Note: the PDK is modified. The flow below ran on ASAP7 with modified .lib files, in which the cells' delays, pin capacitances and power were randomly rescaled. The results are therefore not those of the original ASAP7. The other PDK files (.lef, .gds, wire RC) are unchanged.

`src/rtl/char_writer_if.sv`:
```
// ---------------------------------------------------------------------------
// char_writer_if -- command bus into the character writer.
//   cmd_valid  producer offers a write command
//   cmd_ready  writer can accept (transfer when both high on a rising edge)
//   cmd_addr   target character cell address
//   cmd_data   character code
// Modports: master = command producer, slave = char_writer.
// ---------------------------------------------------------------------------
interface char_writer_if;
   logic       cmd_valid;
   logic       cmd_ready;
   logic [9:0] cmd_addr;
   logic [7:0] cmd_data;

   modport master (output cmd_valid, output cmd_addr, output cmd_data, input cmd_ready);
   modport slave  (input cmd_valid, input cmd_addr, input cmd_data, output cmd_ready);
endinterface

```
`src/rtl/char_writer.sv`:
```
// ---------------------------------------------------------------------------
// char_writer -- buffers character-cell write commands and issues them one at
// a time to a display stage using a tag/acknowledge protocol, with an optional
// full-screen clear engine.
//
// Ports:
//   clock, reset_n        single rising-edge clock, async active-low reset
//   cmd                   char_writer_if.slave command bus (valid/ready/addr/data)
//   clear_start           one-cycle pulse requesting a full-screen clear
//   busy                  FIFO non-empty, write outstanding, or clear pending/active
//   instructionNum        write sequence tag; a change marks a new write
//   instructionAddr/Data  cell address / character of the current write
//   instructionPrev       last tag taken by the display stage (equal = acknowledge)
//
// Configuration: define CHAR_WRITER_CLEAR_EN to build the clear engine. When it
// is undefined, clear_start is present but ignored and no CLEAR state exists.
// ---------------------------------------------------------------------------
module char_writer #(
   parameter int unsigned FIFO_DEPTH = 8,
   parameter int unsigned NUM_CELLS  = 1000,
   parameter logic [7:0]  FILL_CHAR  = 8'h20
) (
   input  logic         clock,
   input  logic         reset_n,
   char_writer_if.slave cmd,
   input  logic         clear_start,
   output logic         busy,
   output logic [9:0]   instructionNum,
   output logic [9:0]   instructionAddr,
   output logic [7:0]   instructionData,
   input  logic [9:0]   instructionPrev
);

   localparam int unsigned ADDR_W = 10;
   localparam int unsigned DATA_W = 8;
   localparam int unsigned TAG_W  = 10;
   localparam int unsigned PTR_W  = $clog2(FIFO_DEPTH);
   localparam int unsigned CNT_W  = PTR_W + 1;

   typedef struct packed {
      logic [ADDR_W-1:0] addr;
      logic [DATA_W-1:0] data;
   } cmd_t;

`ifdef CHAR_WRITER_CLEAR_EN
   typedef enum logic [1:0] {IDLE = 2'd0, WAIT_ACK = 2'd1, CLEAR = 2'd2} state_t;
   localparam logic [ADDR_W-1:0] LAST_CELL = ADDR_W'(NUM_CELLS - 1);
`else
   typedef enum logic [1:0] {IDLE = 2'd0, WAIT_ACK = 2'd1} state_t;
`endif

   // ---------------- command FIFO ----------------
   cmd_t              fifo_mem [FIFO_DEPTH];
   logic [PTR_W-1:0]  wr_ptr_q, rd_ptr_q;
   logic [CNT_W-1:0]  count_q, count_d;
   logic              cmd_ready_q;
   logic              push, pop;
   logic              fifo_empty;
   cmd_t              head;

   assign cmd.cmd_ready = cmd_ready_q;
   assign push          = cmd.cmd_valid && cmd_ready_q;
   assign fifo_empty    = (count_q == '0);
   assign head          = fifo_mem[rd_ptr_q];
   assign count_d       = count_q + CNT_W'(push) - CNT_W'(pop);

   // Storage array: no reset needed, occupancy is tracked by count_q.
   always_ff @(posedge clock) begin
      if (push) fifo_mem[wr_ptr_q] <= {cmd.cmd_addr, cmd.cmd_data};
   end

   // Pointers, occupancy and registered ready (derived from next occupancy).
   always_ff @(posedge clock or negedge reset_n) begin
      if (!reset_n) begin
         wr_ptr_q    <= '0;
         rd_ptr_q    <= '0;
         count_q     <= '0;
         cmd_ready_q <= 1'b1;
      end else begin
         if (push) wr_ptr_q <= wr_ptr_q + PTR_W'(1);
         if (pop)  rd_ptr_q <= rd_ptr_q + PTR_W'(1);
         count_q     <= count_d;
         cmd_ready_q <= (count_d != CNT_W'(FIFO_DEPTH));
      end
   end

   // ---------------- issue state machine ----------------
   state_t            state_q, state_d;
   logic [TAG_W-1:0]  num_q, num_d;
   logic [ADDR_W-1:0] addr_q, addr_d;
   logic [DATA_W-1:0] data_q, data_d;
   logic              busy_q, busy_d;
   logic              ack;

   assign ack             = (instructionPrev == num_q);
   assign instructionNum  = num_q;
   assign instructionAddr = addr_q;
   assign instructionData = data_q;
   assign busy            = busy_q;

`ifdef CHAR_WRITER_CLEAR_EN
   logic              clear_pend_q, clear_pend_d;
   logic [ADDR_W-1:0] clear_addr_q, clear_addr_d;
`else
   logic              unused_clear_start;
   logic [17:0]       unused_cfg;
   assign unused_clear_start = clear_start;
   assign unused_cfg         = {FILL_CHAR, ADDR_W'(NUM_CELLS - 1)};
`endif

   // Next-state and write issue; a new write is always accompanied by a tag bump.
   always_comb begin
      state_d = state_q;
      num_d   = num_q;
      addr_d  = addr_q;
      data_d  = data_q;
      pop     = 1'b0;
`ifdef CHAR_WRITER_CLEAR_EN
      clear_pend_d = clear_pend_q;
      clear_addr_d = clear_addr_q;
      // Pulses are dropped while a clear is already pending or sweeping.
      if (clear_start && !clear_pend_q && (state_q != CLEAR)) clear_pend_d = 1'b1;
`endif
      case (state_q)
         IDLE: begin
`ifdef CHAR_WRITER_CLEAR_EN
            if (clear_pend_q) begin
               clear_pend_d = 1'b0;
               clear_addr_d = '0;
               num_d        = num_q + TAG_W'(1);
               addr_d       = '0;
               data_d       = FILL_CHAR;
               state_d      = CLEAR;
            end else
`endif
            if (!fifo_empty && ack) begin
               pop     = 1'b1;
               num_d   = num_q + TAG_W'(1);
               addr_d  = head.addr;
               data_d  = head.data;
               state_d = WAIT_ACK;
            end
         end
         WAIT_ACK: begin
            if (ack) state_d = IDLE;
         end
`ifdef CHAR_WRITER_CLEAR_EN
         // Each acknowledged cell immediately issues the next one.
         CLEAR: begin
            if (ack) begin
               if (clear_addr_q == LAST_CELL) begin
                  state_d = IDLE;
               end else begin
                  clear_addr_d = clear_addr_q + ADDR_W'(1);
                  num_d        = num_q + TAG_W'(1);
                  addr_d       = clear_addr_q + ADDR_W'(1);
                  data_d       = FILL_CHAR;
               end
            end
         end
`endif
         default: state_d = IDLE;
      endcase

      busy_d = (count_d != '0) || (state_d != IDLE);
`ifdef CHAR_WRITER_CLEAR_EN
      busy_d = busy_d || clear_pend_d;
`endif
   end

   // State and output registers.
   always_ff @(posedge clock or negedge reset_n) begin
      if (!reset_n) begin
         state_q <= IDLE;
         num_q   <= '0;
         addr_q  <= '0;
         data_q  <= '0;
         busy_q  <= 1'b0;
      end else begin
         state_q <= state_d;
         num_q   <= num_d;
         addr_q  <= addr_d;
         data_q  <= data_d;
         busy_q  <= busy_d;
      end
   end

`ifdef CHAR_WRITER_CLEAR_EN
   // Clear engine registers.
   always_ff @(posedge clock or negedge reset_n) begin
      if (!reset_n) begin
         clear_pend_q <= 1'b0;
         clear_addr_q <= '0;
      end else begin
         clear_pend_q <= clear_pend_d;
         clear_addr_q <= clear_addr_d;
      end
   end
`endif

endmodule

```
`src/flat_wrapper.sv`:
```
// flat-port wrapper written by rule: the top's interface ports become plain ports
module char_writer_flat 
#(
   parameter int unsigned FIFO_DEPTH = 8,
   parameter int unsigned NUM_CELLS  = 1000,
   parameter logic [7:0]  FILL_CHAR  = 8'h20
)
  (clock, reset_n, clear_start, busy, instructionNum, instructionAddr, instructionData, instructionPrev, cmd_cmd_valid, cmd_cmd_addr, cmd_cmd_data, cmd_cmd_ready);
  char_writer_if cmd_i ();
  input  logic clock;
  input  logic reset_n;
  input  logic clear_start;
  output logic busy;
  output logic [9:0] instructionNum;
  output logic [9:0] instructionAddr;
  output logic [7:0] instructionData;
  input  logic [9:0] instructionPrev;
  input wire logic [$bits(cmd_i.cmd_valid)-1:0] cmd_cmd_valid;
  input wire logic [$bits(cmd_i.cmd_addr)-1:0] cmd_cmd_addr;
  input wire logic [$bits(cmd_i.cmd_data)-1:0] cmd_cmd_data;
  output wire logic [$bits(cmd_i.cmd_ready)-1:0] cmd_cmd_ready;
  assign cmd_i.cmd_valid = cmd_cmd_valid;
  assign cmd_i.cmd_addr = cmd_cmd_addr;
  assign cmd_i.cmd_data = cmd_cmd_data;
  assign cmd_cmd_ready = cmd_i.cmd_ready;
  char_writer #(.FIFO_DEPTH(FIFO_DEPTH), .NUM_CELLS(NUM_CELLS), .FILL_CHAR(FILL_CHAR)) u_core (.clock(clock), .reset_n(reset_n), .cmd(cmd_i), .clear_start(clear_start), .busy(busy), .instructionNum(instructionNum), .instructionAddr(instructionAddr), .instructionData(instructionData), .instructionPrev(instructionPrev));
endmodule
```
`config.mk`:
```
export PLATFORM = asap7
export DESIGN_NAME = char_writer_flat
export DESIGN_NICKNAME = d
export VERILOG_FILES = /design/src/rtl/char_writer_if.sv /design/src/rtl/char_writer.sv /design/src/flat_wrapper.sv
export SDC_FILE = /design/constraint.sdc
export NUM_CORES = 1
export LEC_CHECK = 0
export BUFFER_PORTS_ARGS = -buffer_cell BUFx2_ASAP7_75t_R
export CAP_MARGIN = 25
export CORE_ASPECT_RATIO = 1.5
export CORE_MARGIN = 1.5
export CORE_UTILIZATION = 56
export CORNER = TC
export CTS_BUF_LIST = BUFx8_ASAP7_75t_R
export DETAILED_ROUTE_END_ITERATION = 8
export GPL_ROUTABILITY_DRIVEN = 0
export GPL_TIMING_DRIVEN = 1
export HOLD_SLACK_MARGIN = 3.0
export MAX_ROUTING_LAYER = M5
export PLACE_DENSITY = 0.8
export SYNTH_ARGS = -nofsm -noshare
export SYNTH_HDL_FRONTEND = slang
export SYNTH_SLANG_ARGS = --single-unit
export TC_NLDM_LIB_FILES = /design/modified/asap7sc7p5t_AO_RVT_TT_nldm_211120.lib /design/modified/asap7sc7p5t_INVBUF_RVT_TT_nldm_220122.lib /design/modified/asap7sc7p5t_OA_RVT_TT_nldm_211120.lib /design/modified/asap7sc7p5t_SIMPLE_RVT_TT_nldm_211120.lib /design/modified/asap7sc7p5t_SEQ_RVT_TT_nldm_220123.lib
```
`constraint.sdc`:
```
# times in ps, capacitances in fF
create_clock -name clock -period 1012 [get_ports clock]
set_input_delay 50.6 -clock clock [delete_from_list [all_inputs] [get_ports clock]]
set_output_delay 50.6 -clock clock [all_outputs]
set_load 1 [all_outputs]
```
`asap7_excerpts/config.mk`:
```
# Excerpt of asap7/config.mk
# A value set with ?= is a default, which the design's own settings replace.
export DONT_USE_CELLS          = *x1p*_ASAP7* *xp*_ASAP7*
export DONT_USE_CELLS          += SDF* ICG*
export IO_PLACER_H             ?= M4
export IO_PLACER_V             ?= M5
export PLACE_DENSITY ?= 0.60
export MIN_ROUTING_LAYER       ?= M2
export MIN_CLK_ROUTING_LAYER   ?= M4
export MAX_ROUTING_LAYER       ?= M7
```
`asap7_excerpts/tech.lef`:
```
# Excerpt of asap7/lef/asap7_tech_1x_201209.lef
LAYER M2
  TYPE ROUTING ;
  DIRECTION HORIZONTAL ;
  WIDTH 0.018 ;
  PITCH 0.045 0.036 ;
END M2
LAYER M3
  TYPE ROUTING ;
  DIRECTION VERTICAL ;
  PITCH 0.036 ;
  WIDTH 0.018 ;
END M3
LAYER M4
  TYPE ROUTING ;
  DIRECTION HORIZONTAL ;
  PITCH 0.048 ;
  WIDTH 0.024 ;
END M4
LAYER M5
  TYPE ROUTING ;
  DIRECTION VERTICAL ;
  PITCH 0.048 ;
  WIDTH 0.024 ;
END M5
LAYER M6
  TYPE ROUTING ;
  DIRECTION HORIZONTAL ;
  PITCH 0.064 ;
  WIDTH 0.032 ;
END M6
LAYER M7
  TYPE ROUTING ;
  DIRECTION VERTICAL ;
  PITCH 0.064 ;
  WIDTH 0.032 ;
  TYPE ROUTING ;
  DIRECTION VERTICAL ;
END M7
# Excerpt of asap7/lef/asap7sc7p5t_28_R_1x_220121a.lef
SITE asap7sc7p5t
  CLASS CORE ;
  SIZE 0.054 BY 0.270 ;
END asap7sc7p5t
```
`asap7_excerpts/setRC.tcl`:
```
# Excerpt of asap7/setRC.tcl
# kohm/um and fF/um, for estimates until the routed wires are extracted.
set_layer_rc -layer M2 -resistance 4.62311E-02 -capacitance 1.84542E-01
set_layer_rc -layer M3 -resistance 3.63251E-02 -capacitance 1.53955E-01
set_layer_rc -layer M4 -resistance 2.03083E-02 -capacitance 1.89434E-01
set_layer_rc -layer M5 -resistance 1.93005E-02 -capacitance 1.71593E-01
set_layer_rc -layer M6 -resistance 1.18619E-02 -capacitance 1.76146E-01
set_layer_rc -layer M7 -resistance 1.25311E-02 -capacitance 1.47030E-01
set_wire_rc -signal -resistance 3.23151E-02 -capacitance 1.73323E-01
set_wire_rc -clock -resistance 5.13971E-02 -capacitance 1.44549E-01
```
`asap7_excerpts/modified/cells.lib`:
```
/* modified .lib (not the original values) */
/* An excerpt, not the whole library; the values are the modified ones that the flow read. It holds,
   for a selection of cell families, the type with the most total area after synthesis of the first
   run. Some cells of the worst setup path after layout of the first run are included. Some of that
   path's arcs have their delay table, with only the index points near the path's slews and loads.
   Where several tables fit an arc's edges, the slowest sets its delay; tables that set no delay on
   this path are left out. The other tables are samples, cut to their first index points. All files
   have the units and conditions of the first. Everything else is left out. */
/* /design/modified/asap7sc7p5t_AO_RVT_TT_nldm_211120.lib (modified) */
library (asap7sc7p5t_AO_RVT_TT_nldm_211120) {
  delay_model : table_lookup;
  capacitive_load_unit (1,ff);
  leakage_power_unit : "1pW";
  time_unit : "1ps";
  voltage_unit : "1V";
  input_threshold_pct_fall : 50;
  input_threshold_pct_rise : 50;
  nom_voltage : 0.7;
  output_threshold_pct_fall : 50;
  output_threshold_pct_rise : 50;
  slew_lower_threshold_pct_fall : 10;
  slew_lower_threshold_pct_rise : 10;
  slew_upper_threshold_pct_fall : 90;
  slew_upper_threshold_pct_rise : 90;
  lu_table_template (delay_template_7x7_x1) {
    variable_1 : input_net_transition;
    variable_2 : total_output_net_capacitance;
  }
  power_lut_template (power_template_7x7_x1) {
    variable_1 : input_transition_time;
    variable_2 : total_output_net_capacitance;
  }
  cell (AO21x1_ASAP7_75t_R) {
    area : 0.08748;
    leakage_power () {
      value : 151.666;
    }
    pin (Y) {
      direction : output;
      function : "(A1 * A2) + (B)";
      timing () {
        related_pin : "A1";
        timing_sense : positive_unate;
        timing_type : combinational;
        cell_rise (delay_template_7x7_x1) {
          index_1 ("5, 10");
          index_2 ("0.72, 1.44");
          values ( \
            "16.3236, 19.5276", \
            "17.4083, 20.6107" \
          );
        }
      }
      internal_power () {
        related_pin : "B";
        when : "(!A1 * !A2)";
        rise_power (power_template_7x7_x1) {
          index_1 ("5, 10, 20");
          index_2 ("0.72, 1.44, 2.88");
          values ( \
            "0.0970291, 0.100921, 0.104107", \
            "0.0930355, 0.0967075, 0.100011", \
            "0.0891226, 0.0922173, 0.0963859" \
          );
        }
      }
    }
    pin (A1) {
      direction : input;
      capacitance : 0.67279;
    }
    pin (A2) {
      direction : input;
      capacitance : 0.689724;
    }
    pin (B) {
      direction : input;
      capacitance : 0.690592;
    }
  }
}
/* /design/modified/asap7sc7p5t_INVBUF_RVT_TT_nldm_220122.lib (modified) */
library (asap7sc7p5t_INVBUF_RVT_TT_nldm_211120) {
  lu_table_template (delay_template_7x7_x1) {
    variable_1 : input_net_transition;
    variable_2 : total_output_net_capacitance;
  }
  cell (BUFx2_ASAP7_75t_R) {
    area : 0.0729;
    leakage_power () {
      value : 270.123;
    }
    pin (Y) {
      direction : output;
      function : "A";
      timing () {
        related_pin : "A";
        timing_sense : positive_unate;
        timing_type : combinational;
        cell_rise (delay_template_7x7_x1) {
          index_1 ("5, 10");
          index_2 ("1.44, 2.88, 5.76");
          values ( \
            "24.6803, 29.5124, 38.2198", \
            "27.271, 32.0016, 40.8685" \
          );
        }
      }
    }
    pin (A) {
      direction : input;
      capacitance : 0.635792;
    }
  }
  cell (INVx1_ASAP7_75t_R) {
    area : 0.04374;
    leakage_power () {
      value : 65.9949;
    }
    pin (Y) {
      direction : output;
      function : "!A";
      timing () {
        related_pin : "A";
        timing_sense : negative_unate;
        timing_type : combinational;
        cell_rise (delay_template_7x7_x1) {
          index_1 ("5, 10, 20");
          index_2 ("0.72, 1.44");
          values ( \
            "12.2257, 17.419", \
            "15.3979, 20.5601", \
            "20.52, 27.0254" \
          );
        }
      }
    }
    pin (A) {
      direction : input;
      capacitance : 0.737714;
    }
  }
}
/* /design/modified/asap7sc7p5t_OA_RVT_TT_nldm_211120.lib (modified) */
library (asap7sc7p5t_OA_RVT_TT_nldm_211120) {
  lu_table_template (delay_template_7x7_x1) {
    variable_1 : input_net_transition;
    variable_2 : total_output_net_capacitance;
  }
  cell (OA211x2_ASAP7_75t_R) {
    area : 0.11664;
    leakage_power () {
      value : 245.591;
    }
    pin (Y) {
      direction : output;
      function : "(A1 * B * C) + (A2 * B * C)";
    }
    pin (A1) {
      direction : input;
      capacitance : 0.561306;
    }
    pin (A2) {
      direction : input;
      capacitance : 0.594444;
    }
    pin (B) {
      direction : input;
      capacitance : 0.452884;
    }
    pin (C) {
      direction : input;
      capacitance : 0.465122;
    }
  }
  cell (OAI21x1_ASAP7_75t_R) {
    area : 0.11664;
    pin (Y) {
      direction : output;
      function : "(!A1 * !A2) + (!B)";
      timing () {
        related_pin : "A1";
        timing_sense : negative_unate;
        timing_type : combinational;
        cell_fall (delay_template_7x7_x1) {
          index_1 ("10, 20, 40");
          index_2 ("1.44, 2.88");
          values ( \
            "19.5998, 27.1133", \
            "23.2653, 31.2892", \
            "28.7871, 38.2349" \
          );
        }
      }
    }
    pin (A1) {
      direction : input;
      capacitance : 1.27926;
    }
    pin (A2) {
      direction : input;
      capacitance : 1.09537;
    }
    pin (B) {
      direction : input;
      capacitance : 1.43829;
    }
  }
}
/* /design/modified/asap7sc7p5t_SIMPLE_RVT_TT_nldm_211120.lib (modified) */
library (asap7sc7p5t_SIMPLE_RVT_TT_nldm_211120) {
  lu_table_template (delay_template_7x7_x1) {
    variable_1 : input_net_transition;
    variable_2 : total_output_net_capacitance;
  }
  power_lut_template (power_template_7x7_x1) {
    variable_1 : input_transition_time;
    variable_2 : total_output_net_capacitance;
  }
  cell (AND4x1_ASAP7_75t_R) {
    area : 0.10206;
    leakage_power () {
      value : 146.483;
    }
    pin (Y) {
      direction : output;
      function : "(A * B * C * D)";
      timing () {
        related_pin : "C";
        timing_sense : positive_unate;
        timing_type : combinational;
        cell_rise (delay_template_7x7_x1) {
          index_1 ("20, 40");
          index_2 ("1.44, 2.88, 5.76, 11.52, 23.04, 46.08");
          values ( \
            "36.1195, 43.0939, 55.3747, 78.5189, 124.06, 214.892", \
            "39.5005, 46.5106, 58.8373, 81.9957, 127.555, 218.387" \
          );
        }
      }
    }
    pin (A) {
      direction : input;
      capacitance : 0.660028;
    }
    pin (B) {
      direction : input;
      capacitance : 0.613298;
    }
    pin (C) {
      direction : input;
      capacitance : 0.609727;
    }
    pin (D) {
      direction : input;
      capacitance : 0.630235;
    }
  }
  cell (FAx1_ASAP7_75t_R) {
    area : 0.20412;
    leakage_power () {
      value : 297.065;
    }
    pin (CON) {
      direction : output;
      function : "(!A * !B) + (!A * !CI) + (!B * !CI)";
      timing () {
        related_pin : "CI";
        timing_sense : negative_unate;
        timing_type : combinational;
        when : "(!A * B)";
        cell_rise (delay_template_7x7_x1) {
          index_1 ("40, 80");
          index_2 ("0.72, 1.44, 2.88");
          values ( \
            "49.2361, 59.4251, 78.497", \
            "64.1963, 77.9224, 100.574" \
          );
        }
      }
    }
    pin (SN) {
      direction : output;
      function : "(A * B * !CI) + (A * !B * CI) + (!A * B * CI) + (!A * !B * !CI)";
    }
    pin (A) {
      direction : input;
      capacitance : 1.84523;
    }
    pin (B) {
      direction : input;
      capacitance : 2.01668;
    }
    pin (CI) {
      direction : input;
      capacitance : 1.5094;
    }
  }
  cell (NAND2x1_ASAP7_75t_R) {
    area : 0.08748;
    leakage_power () {
      value : 166.049;
    }
    pin (Y) {
      direction : output;
      function : "(!A) + (!B)";
      internal_power () {
        related_pin : "B";
        rise_power (power_template_7x7_x1) {
          index_1 ("5, 10");
          index_2 ("0.72, 1.44");
          values ( \
            "0.157055, 0.163302", \
            "0.150876, 0.155771" \
          );
        }
      }
    }
    pin (A) {
      direction : input;
      capacitance : 0.990183;
    }
    pin (B) {
      direction : input;
      capacitance : 0.990331;
    }
  }
  cell (NAND3x1_ASAP7_75t_R) {
    area : 0.16038;
    pin (Y) {
      direction : output;
      function : "(!A) + (!B) + (!C)";
      timing () {
        related_pin : "C";
        timing_sense : negative_unate;
        timing_type : combinational;
        cell_rise (delay_template_7x7_x1) {
          index_1 ("20, 40, 80");
          index_2 ("0.72, 1.44");
          values ( \
            "28.7344, 33.0532", \
            "38.8703, 43.958", \
            "53.7262, 60.6367" \
          );
        }
      }
    }
    pin (A) {
      direction : input;
      capacitance : 1.29358;
    }
    pin (B) {
      direction : input;
      capacitance : 1.26033;
    }
    pin (C) {
      direction : input;
      capacitance : 1.208;
    }
  }
  cell (NOR2x1_ASAP7_75t_R) {
    area : 0.08748;
    leakage_power () {
      value : 112.426;
    }
    pin (Y) {
      direction : output;
      function : "(!A * !B)";
      timing () {
        related_pin : "B";
        timing_sense : negative_unate;
        timing_type : combinational;
        cell_fall (delay_template_7x7_x1) {
          index_1 ("20, 40, 80");
          index_2 ("0.72, 1.44");
          values ( \
            "11.4485, 14.5374", \
            "14.9727, 19.1829", \
            "19.7846, 25.4413" \
          );
        }
      }
    }
    pin (A) {
      direction : input;
      capacitance : 1.1015;
    }
    pin (B) {
      direction : input;
      capacitance : 1.1189;
    }
  }
  cell (OR3x1_ASAP7_75t_R) {
    area : 0.08748;
    leakage_power () {
      value : 148.18;
    }
    pin (Y) {
      direction : output;
      function : "(A) + (B) + (C)";
      timing () {
        related_pin : "A";
        timing_sense : positive_unate;
        timing_type : combinational;
        cell_rise (delay_template_7x7_x1) {
          index_1 ("5, 10, 20");
          index_2 ("0.72, 1.44");
          values ( \
            "21.2875, 26.184", \
            "23.9686, 28.8558", \
            "28.5686, 33.4677" \
          );
        }
      }
    }
    pin (A) {
      direction : input;
      capacitance : 0.786707;
    }
    pin (B) {
      direction : input;
      capacitance : 0.735572;
    }
    pin (C) {
      direction : input;
      capacitance : 0.735953;
    }
  }
  cell (TIEHIx1_ASAP7_75t_R) {
    area : 0.04374;
    leakage_power () {
      value : 1.08727;
    }
    pin (H) {
      direction : output;
      function : "1";
    }
  }
  cell (XNOR2x2_ASAP7_75t_R) {
    area : 0.16038;
    leakage_power () {
      value : 231.806;
    }
    pin (Y) {
      direction : output;
      function : "(A * B) + (!A * !B)";
      timing () {
        related_pin : "B";
        timing_sense : negative_unate;
        timing_type : combinational;
        when : "!A";
        cell_rise (delay_template_7x7_x1) {
          index_1 ("10, 20");
          index_2 ("1.44, 2.88");
          values ( \
            "50.2562, 55.8001", \
            "55.3005, 60.8863" \
          );
        }
      }
    }
    pin (A) {
      direction : input;
      capacitance : 1.01156;
    }
    pin (B) {
      direction : input;
      capacitance : 0.977962;
    }
  }
}
/* /design/modified/asap7sc7p5t_SEQ_RVT_TT_nldm_220123.lib (modified) */
library (asap7sc7p5t_SEQ_RVT_TT_nldm_220123) {
  lu_table_template (delay_template_7x7) {
    variable_1 : input_net_transition;
    variable_2 : total_output_net_capacitance;
  }
  power_lut_template (passive_power_template_7x1) {
    variable_1 : input_transition_time;
  }
  cell (DFFASRHQNx1_ASAP7_75t_R) {
    area : 0.37908;
    pin (QN) {
      direction : output;
      function : "IQN";
      timing () {
        related_pin : "CLK";
        timing_sense : non_unate;
        timing_type : rising_edge;
        cell_fall (delay_template_7x7) {
          index_1 ("20, 40");
          index_2 ("5.76, 11.52");
          values ( \
            "106.315, 133.125", \
            "113.348, 140.177" \
          );
        }
      }
    }
    pin (CLK) {
      direction : input;
      capacitance : 0.532334;
    }
    pin (D) {
      direction : input;
      capacitance : 0.645931;
    }
    pin (RESETN) {
      direction : input;
      capacitance : 0.850758;
    }
    pin (SETN) {
      direction : input;
      capacitance : 1.24137;
    }
    ff (IQN,IQNN) {
      clear : "!SETN";
      clocked_on : "CLK";
      next_state : "!D";
      preset : "!RESETN";
    }
  }
  cell (DFFHQNx1_ASAP7_75t_R) {
    area : 0.2916;
    leakage_power () {
      value : 360.687;
    }
    pin (QN) {
      direction : output;
      function : "IQN";
    }
    pin (CLK) {
      direction : input;
      capacitance : 0.545946;
      internal_power () {
        when : "(!D * !QN)";
        fall_power (passive_power_template_7x1) {
          index_1 ("5, 10");
          values ( \
            "0.504977, 0.501956" \
          );
        }
      }
    }
    pin (D) {
      direction : input;
      capacitance : 0.642645;
    }
    ff (IQN,IQNN) {
      clocked_on : "CLK";
      next_state : "!D";
    }
  }
}
```
Results with the modified .lib:
Word level (Yosys, flattened, before mapping):

Memory sizes are Yosys's and may differ from the RTL's. A register that Yosys moved wholly into a read port is not among the register bits.
Cells that the tools add are included.

* register bits after elaboration: 24
* bits in latches: 0
* memory bits (writable): 144
* memory bits (read-only): 0
* logic and storage cells: 33
* memories: 1

Memories
* u_core.fifo_mem: words 8, width 18, read ports 1, clocked after Yosys merged registers in 1, write ports 1, line char_writer.sv:53 `cmd_t fifo_mem [FIFO_DEPTH];`

* add/subtract/negate cells: 5
* $mul: 0
* divide/modulo/power cells: 0
* magnitude comparators: 0
* equality and inequality tests: 3
* shifts and indexed selects: 0
* mux-type cells: 7
* bitwise gates (word level): 0
* reduce and logical (&&, ||, !) cells: 10

Operators by type and width (number)
* $add 10x1->10 const B: 1
* $eq 10x10->1: 1
* $add 3x1->3 const B: 2
* $add 4x1->4: 1
* $logic_not 4->1: 1
* $mux 1: 4
* $mux 2: 2
* $ne 4x4->1 const B: 1
* $pmux 2 s2: 1
* $reduce_bool 4->1: 1
* $sub 4x1->4: 1
* $eq 2x1->1 const B: 1
* $logic_and 1x1->1: 2
* $logic_not 1->1: 2
* $logic_not 2->1: 1
* $reduce_and 2->1: 1
* $reduce_bool 2->1: 1
* $logic_or 1x1->1: 1

Logic depth before layout (Yosys ltp):

Gate-level depths: netlist of the first run.

* depth in word-level cells: 8
* depth in mapped cells: 11

Worst setup path before layout of the first run:

OpenSTA, ideal clock, no wires.

* path kind: register to register
* start: register u_core.num_q[2] (netlist: u_core.instructionNum[2])
* end: register u_core.busy_q (netlist: u_core.busy)
* setup time: 12.8 ps
* arrival time: 612.4 ps
* required time: 999.2 ps
* path slack: 386.7 ps
* cell stages (with the launch flop): 11
* period minus slack after synthesis: 625.3 ps
* path through: DFFASRHQNx1 > XOR2x2 > AND4x1 > AND4x1 > BUFx2 > NOR2x1 > OAI21x1 > FAx1 > XNOR2x2 > XNOR2x2 > OR5x1

* longest elaborated chain between the ends: 7

Ends and longest elaborated chain
* start, declared: line char_writer.sv:89 `logic [TAG_W-1:0] num_q, num_d;`
* start signal, assigned: line char_writer.sv:181 `num_q <= num_d;`
* $eq 10x10->1: line char_writer.sv:95 `assign ack = (instructionPrev == num_q);`
* $logic_and 1x1->1: line char_writer.sv:136 `if (!fifo_empty && ack) begin`
* $mux 1: line char_writer.sv:136
* $mux 1: line char_writer.sv:124 `case (state_q)`
* $sub 4x1->4: line char_writer.sv:65 `assign count_d = count_q + CNT_W'(push) - CNT_W'(pop);`
* named net u_core.count_d[2]: line char_writer.sv:55 `logic [CNT_W-1:0] count_q, count_d;`
* $reduce_bool 4->1: line char_writer.sv:165 `busy_d = (count_d != '0) || (state_d != IDLE);`
* $logic_or 1x1->1: line char_writer.sv:165
* named net u_core.busy_d: line char_writer.sv:92 `logic busy_q, busy_d;`
* end signal, assigned: line char_writer.sv:184 `busy_q <= busy_d;`
* end, declared: line char_writer.sv:92

The timed path passes the listed nets, and every way through them passes these cells.
A chain may end at the register's enable or synchronous reset.

Final worst setup path of the first run:

* start: register u_core.num_q[2] (netlist: u_core.instructionNum[2])
* end: register u_core.cmd_ready_q (netlist: u_core.cmd.cmd_ready)

* longest elaborated chain between the ends: 6

Ends and longest elaborated chain
* $eq 10x10->1: line char_writer.sv:95
* $logic_and 1x1->1: line char_writer.sv:136
* $mux 1: line char_writer.sv:136
* $mux 1: line char_writer.sv:124
* $sub 4x1->4: line char_writer.sv:65
* named net u_core.count_d[2]: line char_writer.sv:55
* $ne 4x4->1: line char_writer.sv:83 `cmd_ready_q <= (count_d != CNT_W'(FIFO_DEPTH));`
* end signal, assigned: line char_writer.sv:83
* end, declared: line char_writer.sv:56 `logic cmd_ready_q;`

The timed path passes the listed nets, and every way through them passes these cells.

Cells and area after synthesis of the first run, for the excerpt's cell types:

Instances and area
* DFFHQNx1: number 144, total area 41.990 um^2
* DFFASRHQNx1: number 41, total area 15.542 um^2
* NAND2x1: number 127, total area 11.110 um^2
* AO21x1: number 108, total area 9.448 um^2
* OA211x2: number 73, total area 8.515 um^2
* NOR2x1: number 96, total area 8.398 um^2
* INVx1: number 115, total area 5.030 um^2
* BUFx2: number 62, total area 4.520 um^2
* OR3x1: number 45, total area 3.937 um^2
* XNOR2x2: number 20, total area 3.208 um^2
* AND4x1: number 9, total area 0.919 um^2
* OAI21x1: number 5, total area 0.583 um^2
* FAx1: number 1, total area 0.204 um^2
* NAND3x1: number 1, total area 0.160 um^2
* TIEHIx1: number 1, total area 0.044 um^2
* other types (11): number 109, total area 11.620 um^2
* all cells: number 957, total area 125.228 um^2

Cell delays on the worst setup path of the routed design of the first run:

Loads are pin plus wire capacitance. Wire resistance can move a delay away from a plain table lookup.

* path kind: register to register
* clock arrival at the launching flip-flop: 102.3 ps

Arcs
* DFFASRHQNx1: timing arc CLK->QN, transitions rise->fall, input wire delay 0.0 ps, slew at the input 28.1 ps, output load 6.12 fF, arc delay 110.6 ps
* XOR2x2: timing arc A->Y, transitions fall->rise, input wire delay 0.5 ps, slew at the input 74.7 ps, output load 1.83 fF, arc delay 84.0 ps
* AND4x1: timing arc C->Y, transitions rise->rise, input wire delay 0.2 ps, slew at the input 26.3 ps, output load 2.72 fF, arc delay 43.1 ps
* AND4x1: timing arc C->Y, transitions rise->rise, input wire delay 0.5 ps, slew at the input 32.3 ps, output load 20.96 fF, arc delay 114.1 ps
* AND2x2: timing arc B->Y, transitions rise->rise, input wire delay 4.2 ps, slew at the input 201.7 ps, output load 3.45 fF, arc delay 52.8 ps
* OAI21x1: timing arc A1->Y, transitions rise->fall, input wire delay 0.3 ps, slew at the input 24.7 ps, output load 1.57 fF, arc delay 25.3 ps
* FAx1: timing arc CI->CON, transitions fall->rise, input wire delay 0.1 ps, slew at the input 40.3 ps, output load 1.19 fF, arc delay 55.9 ps
* XNOR2x2: timing arc A->Y, transitions rise->fall, input wire delay 0.1 ps, slew at the input 77.6 ps, output load 0.97 fF, arc delay 81.3 ps
* XNOR2x2: timing arc B->Y, transitions fall->rise, input wire delay 0.1 ps, slew at the input 18.6 ps, output load 2.63 fF, arc delay 59.1 ps
* NOR2x1: timing arc B->Y, transitions rise->fall, input wire delay 0.2 ps, slew at the input 30.8 ps, output load 1.32 fF, arc delay 16.4 ps
* NAND3x1: timing arc C->Y, transitions fall->rise, input wire delay 0.1 ps, slew at the input 39.1 ps, output load 0.76 fF, arc delay 38.7 ps

* arrival time: 790.2 ps
* required time: 1088.1 ps
* path slack: 297.9 ps

Results with the modified .lib:
==> impl_metrics.env, run 1 <==
export IMPL_sw_frac_of_total=0.359
export IMPL_finalClockSkew_ps=6.80
export IMPL_initial_utilization=0.570
export IMPL_startpoint="u_core.instructionNum[2]"
export IMPL_ioPinCount=62
export IMPL_cts_max_path_buffers=2
export IMPL_die_x_um=15.2
export IMPL_peakVddDrop_mv=1.71
export IMPL_hold_path_startpoint="cmd_cmd_data[3]"
export IMPL_dr_pass1_iters=4
export IMPL_io_buffers=60
export IMPL_die_area_um2=324
export IMPL_num_rows=67
export IMPL_numCtsBuffers=17
export IMPL_synth_top_area_frac=0.335
export IMPL_min_to="u_core.fifo_mem[0][3]"
export IMPL_r2r_start="u_core.instructionNum[2]"
export IMPL_root_buffer="BUFx8"
export IMPL_grt_max_degree=81
export IMPL_grt_overflow=0
export IMPL_fin_nets=1080
export IMPL_ys_seq_elements=185
export IMPL_syn_area_um2=125
export IMPL_wl_m4_um=142
export IMPL_status="finished, final reports clean"
export IMPL_route_vias_total=7983
export IMPL_htree_levels=4
export IMPL_reg2reg_depth=10
export IMPL_power_frac_seq=0.488
export IMPL_fin_crit_sh=0.706
export IMPL_syn_area_per_cell_um2=0.131
export IMPL_clk_pin_slew_ps=28
export IMPL_worst_pin_slew_ps=246
export IMPL_dp_hpwl_um=1400
export IMPL_grt_pass1_vias=7356
export IMPL_power_leakage_uw=0.175
export IMPL_syn_to_final_growth_pct=9.72
export IMPL_post_cts_setup_buffers=0
export IMPL_cts_sinks=185
export IMPL_r2r_slack_ps=298
export IMPL_core_um2=220
export IMPL_wl_per_cell_um=1.84
export IMPL_end_kind="flip-flop"
export IMPL_die_h_um=21.3
export IMPL_rsz0062_at_grt="false"
export IMPL_worstPathMaxFanout=22
export IMPL_slew_headroom=0.230
export IMPL_grt_pass1_wl_um=3530
export IMPL_maxCapViolCount=0
export IMPL_power_switching_uw=292
export IMPL_drc=0
export IMPL_diodes=0
export IMPL_dpl_worst_slack_ps=309
export IMPL_synth_area_leader_cell="DFFHQNx1"
export IMPL_hold_class="primary input to flip-flop"
export IMPL_finalSetupViolations=0
export IMPL_insertion_delay_ps=103
export IMPL_drtIter0Drc=157
export IMPL_grtUsageTotal=0.109
export IMPL_critical_path_class="flip-flop to flip-flop"
export IMPL_cts_resized=0
export IMPL_internal_power_uw=521
export IMPL_wl_m3_um=1170
export IMPL_tns_ps=0
export IMPL_fin_crit_ps=714
export IMPL_ant_nets=0
export IMPL_finalHoldViolations=0
export IMPL_drive_gt1_frac=0.292
export IMPL_drv_slew=0
export IMPL_synthCells=957
export IMPL_synth_area_leaders="DFFHQNx1 (34%), DFFASRHQNx1 (12%), NAND2x1 (8.9%)"
export IMPL_p_per_area_nw_per_um2=5920
export IMPL_synth_yosys_seq_area_share=0.459
export IMPL_synth_warnings=1
export IMPL_worstReg2RegEnd="u_core.cmd.cmd_ready"
export IMPL_nFillCells=1157
export IMPL_viasPerCell=6.69
export IMPL_hold_path_depth=3
export IMPL_synth_distinct_cells=26
export IMPL_drt_m2_wl_um=813
export IMPL_clockPowerShare=0.164
export IMPL_final_setup_worst_slack_ps=298
export IMPL_routed_wl_um=2190
export IMPL_max_freq_mhz=1400
export IMPL_crit_arrival_ps=790
export IMPL_crit_required_ps=1088
export IMPL_cts_tree="built"
export IMPL_critPathLaunchType="flip-flop"
export IMPL_p_comb_frac=0.349
## sequential cells by signal (all words and copies together) (netlist names)
register / cells
u_core.state_q: 1
u_core.cmd.cmd_ready: 1
u_core.busy: 1
u_core.rd_ptr_q: 3
u_core.instructionNum: 10
u_core.instructionAddr: 10
u_core.fifo_mem: 144
u_core.count_q: 4
u_core.wr_ptr_q: 3
u_core.instructionData: 8
## metal layers
| layer | vias up | part of all wire | GRT usage |
|---|---|---|---|
| M1 | 3261 | - | - |
| M2 | 4347 | 0.37 | 0.175 |
| M3 | 312 | 0.53 | 0.183 |
| M4 | 63 | 0.065 | 0.0182 |
| M5 | 0 | 0.031 | 0.0273 |
| M6 | 0 | 0 | - |
| M7 | - | 0 | - |
## metrics by stage
step / instance area, um^2 / utilization / total power, uW / hold slack, ps / cells
3_5_place_dp: 132 / 0.600 / 685 / 62.0 / 1141
3_3_place_gp: 132 / 0.600 / 682 / 61.5 / 1141
6_report: 137 / 0.625 / 813 / 13.4 / 1193
2_1_floorplan: 127 / - / 660 / 17.5 / 997
4_1_cts: 137 / 0.625 / 815 / 10.6 / 1193
5_1_grt: 137 / 0.625 / 842 / 10.4 / 1193
## what timing repair did
action / CTS / global route
hold buffers: 21 / 0
endpoints found under the hold margin: 97 / 0
setup endpoints to repair: 0 / 0
## kinds of logic (layout without fill, tap and decap cells)
family | Yosys count | after routing | synth area share
other | 1 | 41 | 0.000349
XOR/XNOR | 30 | 30 | 0.0387
adder cells (fa/ha/maj) | 1 | 1 | 0.00163
flip-flops | 185 | 185 | 0.459
buffers and inverters | 178 | 240 | 0.0770
AND/OR/NAND/NOR | 302 | 302 | 0.215
AO/OA/AOI/OAI | 260 | 260 | 0.208
## critical path, cell delays in order, from the launching register on
cell	delay, ps
DFFASRHQNx1	111
XOR2x2	84
AND4x1	43
AND4x1	114
AND2x2	53
OAI21x1	25
FAx1	56
XNOR2x2	81
XNOR2x2	59
NOR2x1	16
NAND3x1	39
## synth_stat cells (all sizes together)
cell type and instances:
AND2 10, AND3 1, AND4 9, AND5 1, AO21 108, BUF 63, DFFASRHQN 41, DFFHQN 144
FA 1, INV 115, NAND2 127, NAND3 1, NOR2 96, OA21 74, OA211 73, OAI21 5
OR2 1, OR3 45, OR4 8, OR5 3, TIEHI 1, XNOR2 22, XOR2 8
## placed cells by master, fill, tap and decap left out
cell type	n
AND2x2	10
AND3x1	1
AND4x1	9
AND5x1	1
AO21x1	108
BUFx2	81
BUFx3	12
BUFx6f	1
BUFx8	18
DFFASRHQNx1	41
DFFHQNx1	144
FAx1	1
INVx1	118
INVx2	5
INVx3	2
INVx5	3
NAND2x1	127
NAND3x1	1
NOR2x1	96
OA211x2	73
OA21x2	74
OAI21x1	5
OR2x2	1
OR3x1	45
OR4x1	7
OR4x2	1
OR5x1	3
TIEHIx1	41
XNOR2x1	2
XNOR2x2	20
XOR2x2	8
## how the worst max path moves through the flow
stage                                     endpoint  slack (ps)
after floorplan                        u_core.busy         387
after global placement    u_core.instructionNum[8]         314
after detailed placement  u_core.instructionNum[5]         309
after CTS                     u_core.cmd.cmd_ready         301
after global routing          u_core.cmd.cmd_ready         278
final                         u_core.cmd.cmd_ready         298
## final cells by class
class                           instances  area (um^2)  share of cell area
Sequential cell                       185         57.5               0.419
Clock inverter                         13        0.846             0.00615
Timing Repair Buffer                   94         7.10              0.0517
Multi-Input combinational cell        593         58.0               0.422
Tap cell                              134         3.91              0.0284
Clock buffer                           18         3.15              0.0229
Inverter                              115         5.06              0.0368
Tie cell                               41         1.79              0.0131
## power by group through the flow
stage	logic [uW]	registers, uW	clock network (uW)
2_1_floorplan	262	398	0
3_3_place_gp	278	404	0
3_5_place_dp	280	405	0
4_1_cts	284	397	135
5_1_grt	299	403	140
6_report	283	397	133
Note: power is estimated with default switching activity, not from simulation.
==> run 2: changes to the inputs <==
- clock period: 1012 -> 674 ps (I/O delays scaled with it)
Results with the modified .lib:
==> run 2 against run 1 <==
Net effect:
- total power up 52%
- worst hold slack got worse by 5.3 ps
- worst setup slack worse by 240 ps
- global-route usage is 0.73 points higher
- design area grew 1.7%
- clock skew up 1.7 ps
- register-to-register slack got worse by 240 ps
- fmax is 16% higher
- sequential share of layout area down 0.70 points
- sequential power up 50%
- critical path type unchanged
- largest cell class unchanged
- largest power group unchanged
==> impl_metrics.env, run 2 (synthesized netlist as in run 1, its figures left out) <==
export IMPL_status="finished, final reports clean"
export IMPL_drive_gt1_frac=0.312
export IMPL_finalClockSkew_ps=8.49
export IMPL_maxCapViolCount=0
export IMPL_die_area_um2=324
export IMPL_drtIter0Drc=135
export IMPL_post_cts_setup_buffers=0
export IMPL_syn_to_final_growth_pct=11.6
export IMPL_viasPerCell=6.73
export IMPL_tns_ps=0
export IMPL_wl_m4_um=187
export IMPL_final_common_cell="DFFHQNx1"
export IMPL_layout_common_cells="DFFHQNx1 (144), NAND2x1 (127), INVx1 (114)"
export IMPL_grtUsageTotal=0.116
export IMPL_drt_m2_wl_um=822
export IMPL_cts_max_path_buffers=2
export IMPL_grt_pass1_wl_um=3670
export IMPL_die_h_um=21.3
export IMPL_hold_class="primary input to flip-flop"
export IMPL_ant_nets=0
export IMPL_critical_path_class="flip-flop to flip-flop"
export IMPL_numCtsBuffers=17
export IMPL_crit_arrival_ps=693
export IMPL_critPathLaunchType="flip-flop"
export IMPL_worst_pin_slew_ps=304
export IMPL_diodes=0
export IMPL_clk_pin_slew_ps=29
export IMPL_dr_pass1_iters=4
export IMPL_core_um2=220
export IMPL_fin_crit_ps=618
export IMPL_top_register="u_core.fifo_mem"
export IMPL_clockPowerShare=0.173
export IMPL_nFillCells=1164
export IMPL_largest_register_ff_count=144
export IMPL_p_per_area_nw_per_um2=8870
export IMPL_power_leakage_uw=0.181
export IMPL_worstPathMaxFanout=6
export IMPL_seqCellArea_um2=57.5
export IMPL_ioPinCount=62
export IMPL_drv_slew=0
export IMPL_fin_nets=1104
export IMPL_grt_pass1_vias=7374
export IMPL_grt_overflow=0
export IMPL_grt_max_degree=99
export IMPL_htree_levels=4
export IMPL_end_kind="flip-flop"
export IMPL_routed_wl_um=2360
export IMPL_initial_utilization=0.570
export IMPL_insertion_delay_ps=105
export IMPL_drc=0
export IMPL_cts_sinks=185
export IMPL_slew_headroom=0.0493
export IMPL_io_buffers=60
export IMPL_crit_required_ps=750
export IMPL_finalSetupViolations=0
export IMPL_power_frac_seq=0.480
export IMPL_wl_m3_um=1280
export IMPL_peakVddDrop_mv=2.17
export IMPL_die_x_um=15.2
export IMPL_p_comb_frac=0.347
export IMPL_num_rows=67
export IMPL_cts_tree="built"
export IMPL_p_total_uw=1240
export IMPL_root_buffer="BUFx8"
export IMPL_sw_frac_of_total=0.361
export IMPL_dp_hpwl_um=1440
export IMPL_power_switching_uw=448
export IMPL_finalHoldViolations=0
export IMPL_wl_per_cell_um=1.94
export IMPL_max_freq_mhz=1620
export IMPL_fin_crit_sh=0.917
export IMPL_route_vias_total=8201
export IMPL_internal_power_uw=792
export IMPL_rsz0062_at_grt="false"
export IMPL_multi_input_area_um2=58.0
-- run 2: cell types whose count changed in the layout (fill, tap and decap cells not counted), sizes merged --
cell | before | now
BUF | 112 | 138
INV | 128 | 127
-- run 2: timing repair --
item,4_1_cts,5_1_grt
endpoints found under the hold margin,168,0
hold buffers,41,0
gates resized for setup,0,0
-- run 2: layer usage --
metal / up-vias / GRT usage / share of wire
M7: - / - / 0
M5: 0 / 0.0296 / 0.033
M1: 3310 / - / -
M4: 60 / 0.0200 / 0.079
M2: 4429 / 0.182 / 0.35
M6: 0 / - / 0
M3: 402 / 0.199 / 0.54
-- run 2: per-stage QoR --
stage	utilization	instances	setup slack (ps)	area (um^2)	hold WS [ps]
4_1_cts	0.636	1218	58.1	140	5.83
5_1_grt	0.636	1218	45.6	140	5.55
2_1_floorplan	-	997	48.7	127	0.632
3_5_place_dp	0.602	1145	67.3	132	76.6
3_3_place_gp	0.602	1145	69.3	132	75.3
6_report	0.636	1218	56.1	140	8.03
-- run 2: final timing paths --
| check | to | depth (start not counted) | slack, ps | from |
|---|---|---|---|---|
| worst min register to register | u_core.fifo_mem[7][12] | 2 | 84 | u_core.fifo_mem[7][12] |
| worst min-delay path | u_core.fifo_mem[3][7] | 3 | 8 | cmd_cmd_data[7] |
| min in group asynchronous | u_core.cmd.cmd_ready | 5 | 35 | reset_n |
| worst max register to register | u_core.cmd.cmd_ready | 10 | 56 | u_core.instructionNum[6] |
| worst max-delay path | u_core.cmd.cmd_ready | 10 | 56 | u_core.instructionNum[6] |
| max in group asynchronous | u_core.instructionData[0] | 5 | 548 | reset_n |
-- run 2: cell type report --
class	count	area share
flip-flops and latches	185	0.412
tie cells	41	0.0128
clock buffers	20	0.0250
well taps	134	0.0280
repair buffers	118	0.0646
multi-input cells	593	0.415
clock inverters	12	0.00647
inverters	115	0.0362
-- run 2: worst max-delay path, stage by stage (launching register included) --
cell and delay, ps:
DFFASRHQNx1 110, XOR2x2 83, AND4x1 41, AND4x1 49
AND2x2 35, OAI21x1 25, FAx1 54, XNOR2x2 80
XNOR2x2 59, NOR2x1 16, NAND3x1 38
-- run 2: power groups by stage --
stage	Sequential, uW	Clock (uW)	Combinational [uW]
3_3_place_gp	606	0	418
3_5_place_dp	608	0	423
2_1_floorplan	597	0	393
4_1_cts	596	215	430
6_report	596	214	430
5_1_grt	604	226	452
==> run 3: changes to the inputs <==
- CAP_MARGIN: 25 -> 5
- CORE_MARGIN: 1.5 -> 1
Results with the modified .lib:
==> run 3 against run 2 <==
Net effect:
- clock skew down 0.095 ps
- routed wire length is 2.4% lower
- via count up 1.1%
- critical path depth is the same
- flip-flop and latch count unchanged
- largest power group unchanged
- cell count about the same
==> impl_metrics.env, run 3 (synthesized netlist as in run 1, its figures left out) <==
export IMPL_status="finished, final reports clean"
export IMPL_cts_tree="built"
export IMPL_max_freq_mhz=1630
export IMPL_clk_pin_slew_ps=29
export IMPL_crit_chain="XOR2x2 > AND4x1 > AND4x1 > AND2x2 > OAI21x1 > FAx1 > XNOR2x2 > XNOR2x2 > NOR2x1 > NAND3x1"
export IMPL_ant_nets=0
export IMPL_grtUsageTotal=0.129
export IMPL_htree_levels=4
export IMPL_die_h_um=20.3
export IMPL_numCtsBuffers=17
export IMPL_dpl_worst_slack_ps=70.0
export IMPL_grt_max_degree=91
export IMPL_slew_headroom=0.233
export IMPL_r2r_slack_ps=61
export IMPL_maxCapViolCount=0
export IMPL_rsz0062_at_grt="false"
export IMPL_routed_wl_um=2310
export IMPL_grt_overflow=0
export IMPL_initial_utilization=0.570
export IMPL_insertion_delay_ps=104
export IMPL_end_kind="flip-flop"
export IMPL_dp_hpwl_um=1440
export IMPL_final_common_cell="DFFHQNx1"
export IMPL_num_rows=67
export IMPL_crit_arrival_ps=691
export IMPL_hold_class="primary input to flip-flop"
export IMPL_drc=0
export IMPL_fin_crit_sh=0.909
export IMPL_die_area_um2=289
export IMPL_layout_common_cells="DFFHQNx1 (144), NAND2x1 (127), INVx1 (115)"
export IMPL_route_vias_total=8293
export IMPL_worst_pin_slew_ps=245
export IMPL_top_register="u_core.fifo_mem"
export IMPL_drtIter0Drc=169
export IMPL_fin_nets=1103
export IMPL_hold_path_startpoint="cmd_cmd_data[3]"
export IMPL_dr_pass1_iters=4
export IMPL_post_cts_setup_buffers=0
export IMPL_largest_register_ff_count=144
export IMPL_io_buffers=60
export IMPL_drive_gt1_frac=0.310
export IMPL_diodes=0
export IMPL_power_leakage_uw=0.181
export IMPL_finalSetupViolations=0
export IMPL_cts_resized=0
export IMPL_cp_slowest_cell="DFFASRHQNx1"
export IMPL_worstPathMaxFanout=6
export IMPL_grt_pass1_vias=7514
export IMPL_nFillCells=1198
export IMPL_viasPerCell=6.81
export IMPL_critical_path_class="flip-flop to flip-flop"
export IMPL_root_buffer="BUFx8"
export IMPL_cts_sinks=185
export IMPL_final_setup_worst_slack_ps=61.3
export IMPL_fin_crit_ps=613
export IMPL_syn_to_final_growth_pct=11.4
export IMPL_reg2reg_depth=10
export IMPL_core_um2=220
export IMPL_ioPinCount=62
export IMPL_hold_path_depth=3
export IMPL_finalHoldViolations=0
export IMPL_min_to="u_core.fifo_mem[5][3]"
export IMPL_finalClockSkew_ps=8.40
export IMPL_cp_slowest_stage_delay_ps=109
export IMPL_tns_ps=0
export IMPL_p_per_area_nw_per_um2=8850
export IMPL_worstReg2RegEnd="u_core.cmd.cmd_ready"
export IMPL_cts_max_path_buffers=2
export IMPL_peakVddDrop_mv=2.32
export IMPL_crit_required_ps=752
export IMPL_wl_per_cell_um=1.90
export IMPL_drv_slew=0
export IMPL_hold_buffers=39
export IMPL_r2r_start="u_core.instructionNum[6]"
export IMPL_whs_ps=10.8
export IMPL_grt_pass1_wl_um=3620
export IMPL_die_x_um=14.2
export IMPL_critPathLaunchType="flip-flop"
==> run 3: layout make-up <==
type / count / area [um^2] / share of cell area
Multi-Input combinational cell: 593 / 58.0 / 0.416
Tie cell: 41 / 1.79 / 0.0128
Tap cell: 134 / 3.91 / 0.0280
Inverter: 115 / 5.06 / 0.0363
Sequential cell: 185 / 57.5 / 0.412
Timing Repair Buffer: 117 / 9.08 / 0.0651
Clock inverter: 14 / 1.02 / 0.00731
Clock buffer: 18 / 3.15 / 0.0226
==> run 3: worst max-delay path, delay by kind of cell (launching register included) <==
kind	cells	cell delay (ps)
AO/OA/AOI/OAI	1	24
XOR/XNOR	3	222
adder cells (fa/ha/maj)	1	54
flip-flops	1	109
AND/OR/NAND/NOR	5	177
==> run 3: power by group <==
group,total [uW],switching [uW],internal [uW]
combinational,431,205,226
sequential,596,114,482
clock,208,130,77.4
==> run 3: stage by stage <==
| step | total power, uW | instance area [um^2] | util | std cells |
|---|---|---|---|---|
| CTS | 1240 | 140 | 0.635 | 1217 |
| finish | 1240 | 140 | 0.635 | 1217 |
| floorplan | 991 | 127 | - | 997 |
| global route | 1270 | 140 | 0.635 | 1217 |
| detailed placement | 1030 | 133 | 0.603 | 1146 |
| global placement | 1030 | 133 | 0.603 | 1146 |
==> run 3: worst max path at each step <==
stage,from,end
final,u_core.instructionNum[6],u_core.cmd.cmd_ready
after global placement,u_core.instructionNum[6],u_core.busy
after detailed placement,u_core.instructionNum[6],u_core.cmd.cmd_ready
after floorplan,u_core.instructionNum[2],u_core.busy
after CTS,u_core.instructionNum[6],u_core.cmd.cmd_ready
after global routing,u_core.instructionNum[6],u_core.cmd.cmd_ready
==> run 3: metal layers <==
metal	up-vias	wire length, um	track usage
M1	3309	-	-
M2	4508	806	0.204
M3	418	1250	0.226
M4	58	185	0.0201
M5	0	61	0.0282
M6	0	0	-
M7	-	0	-
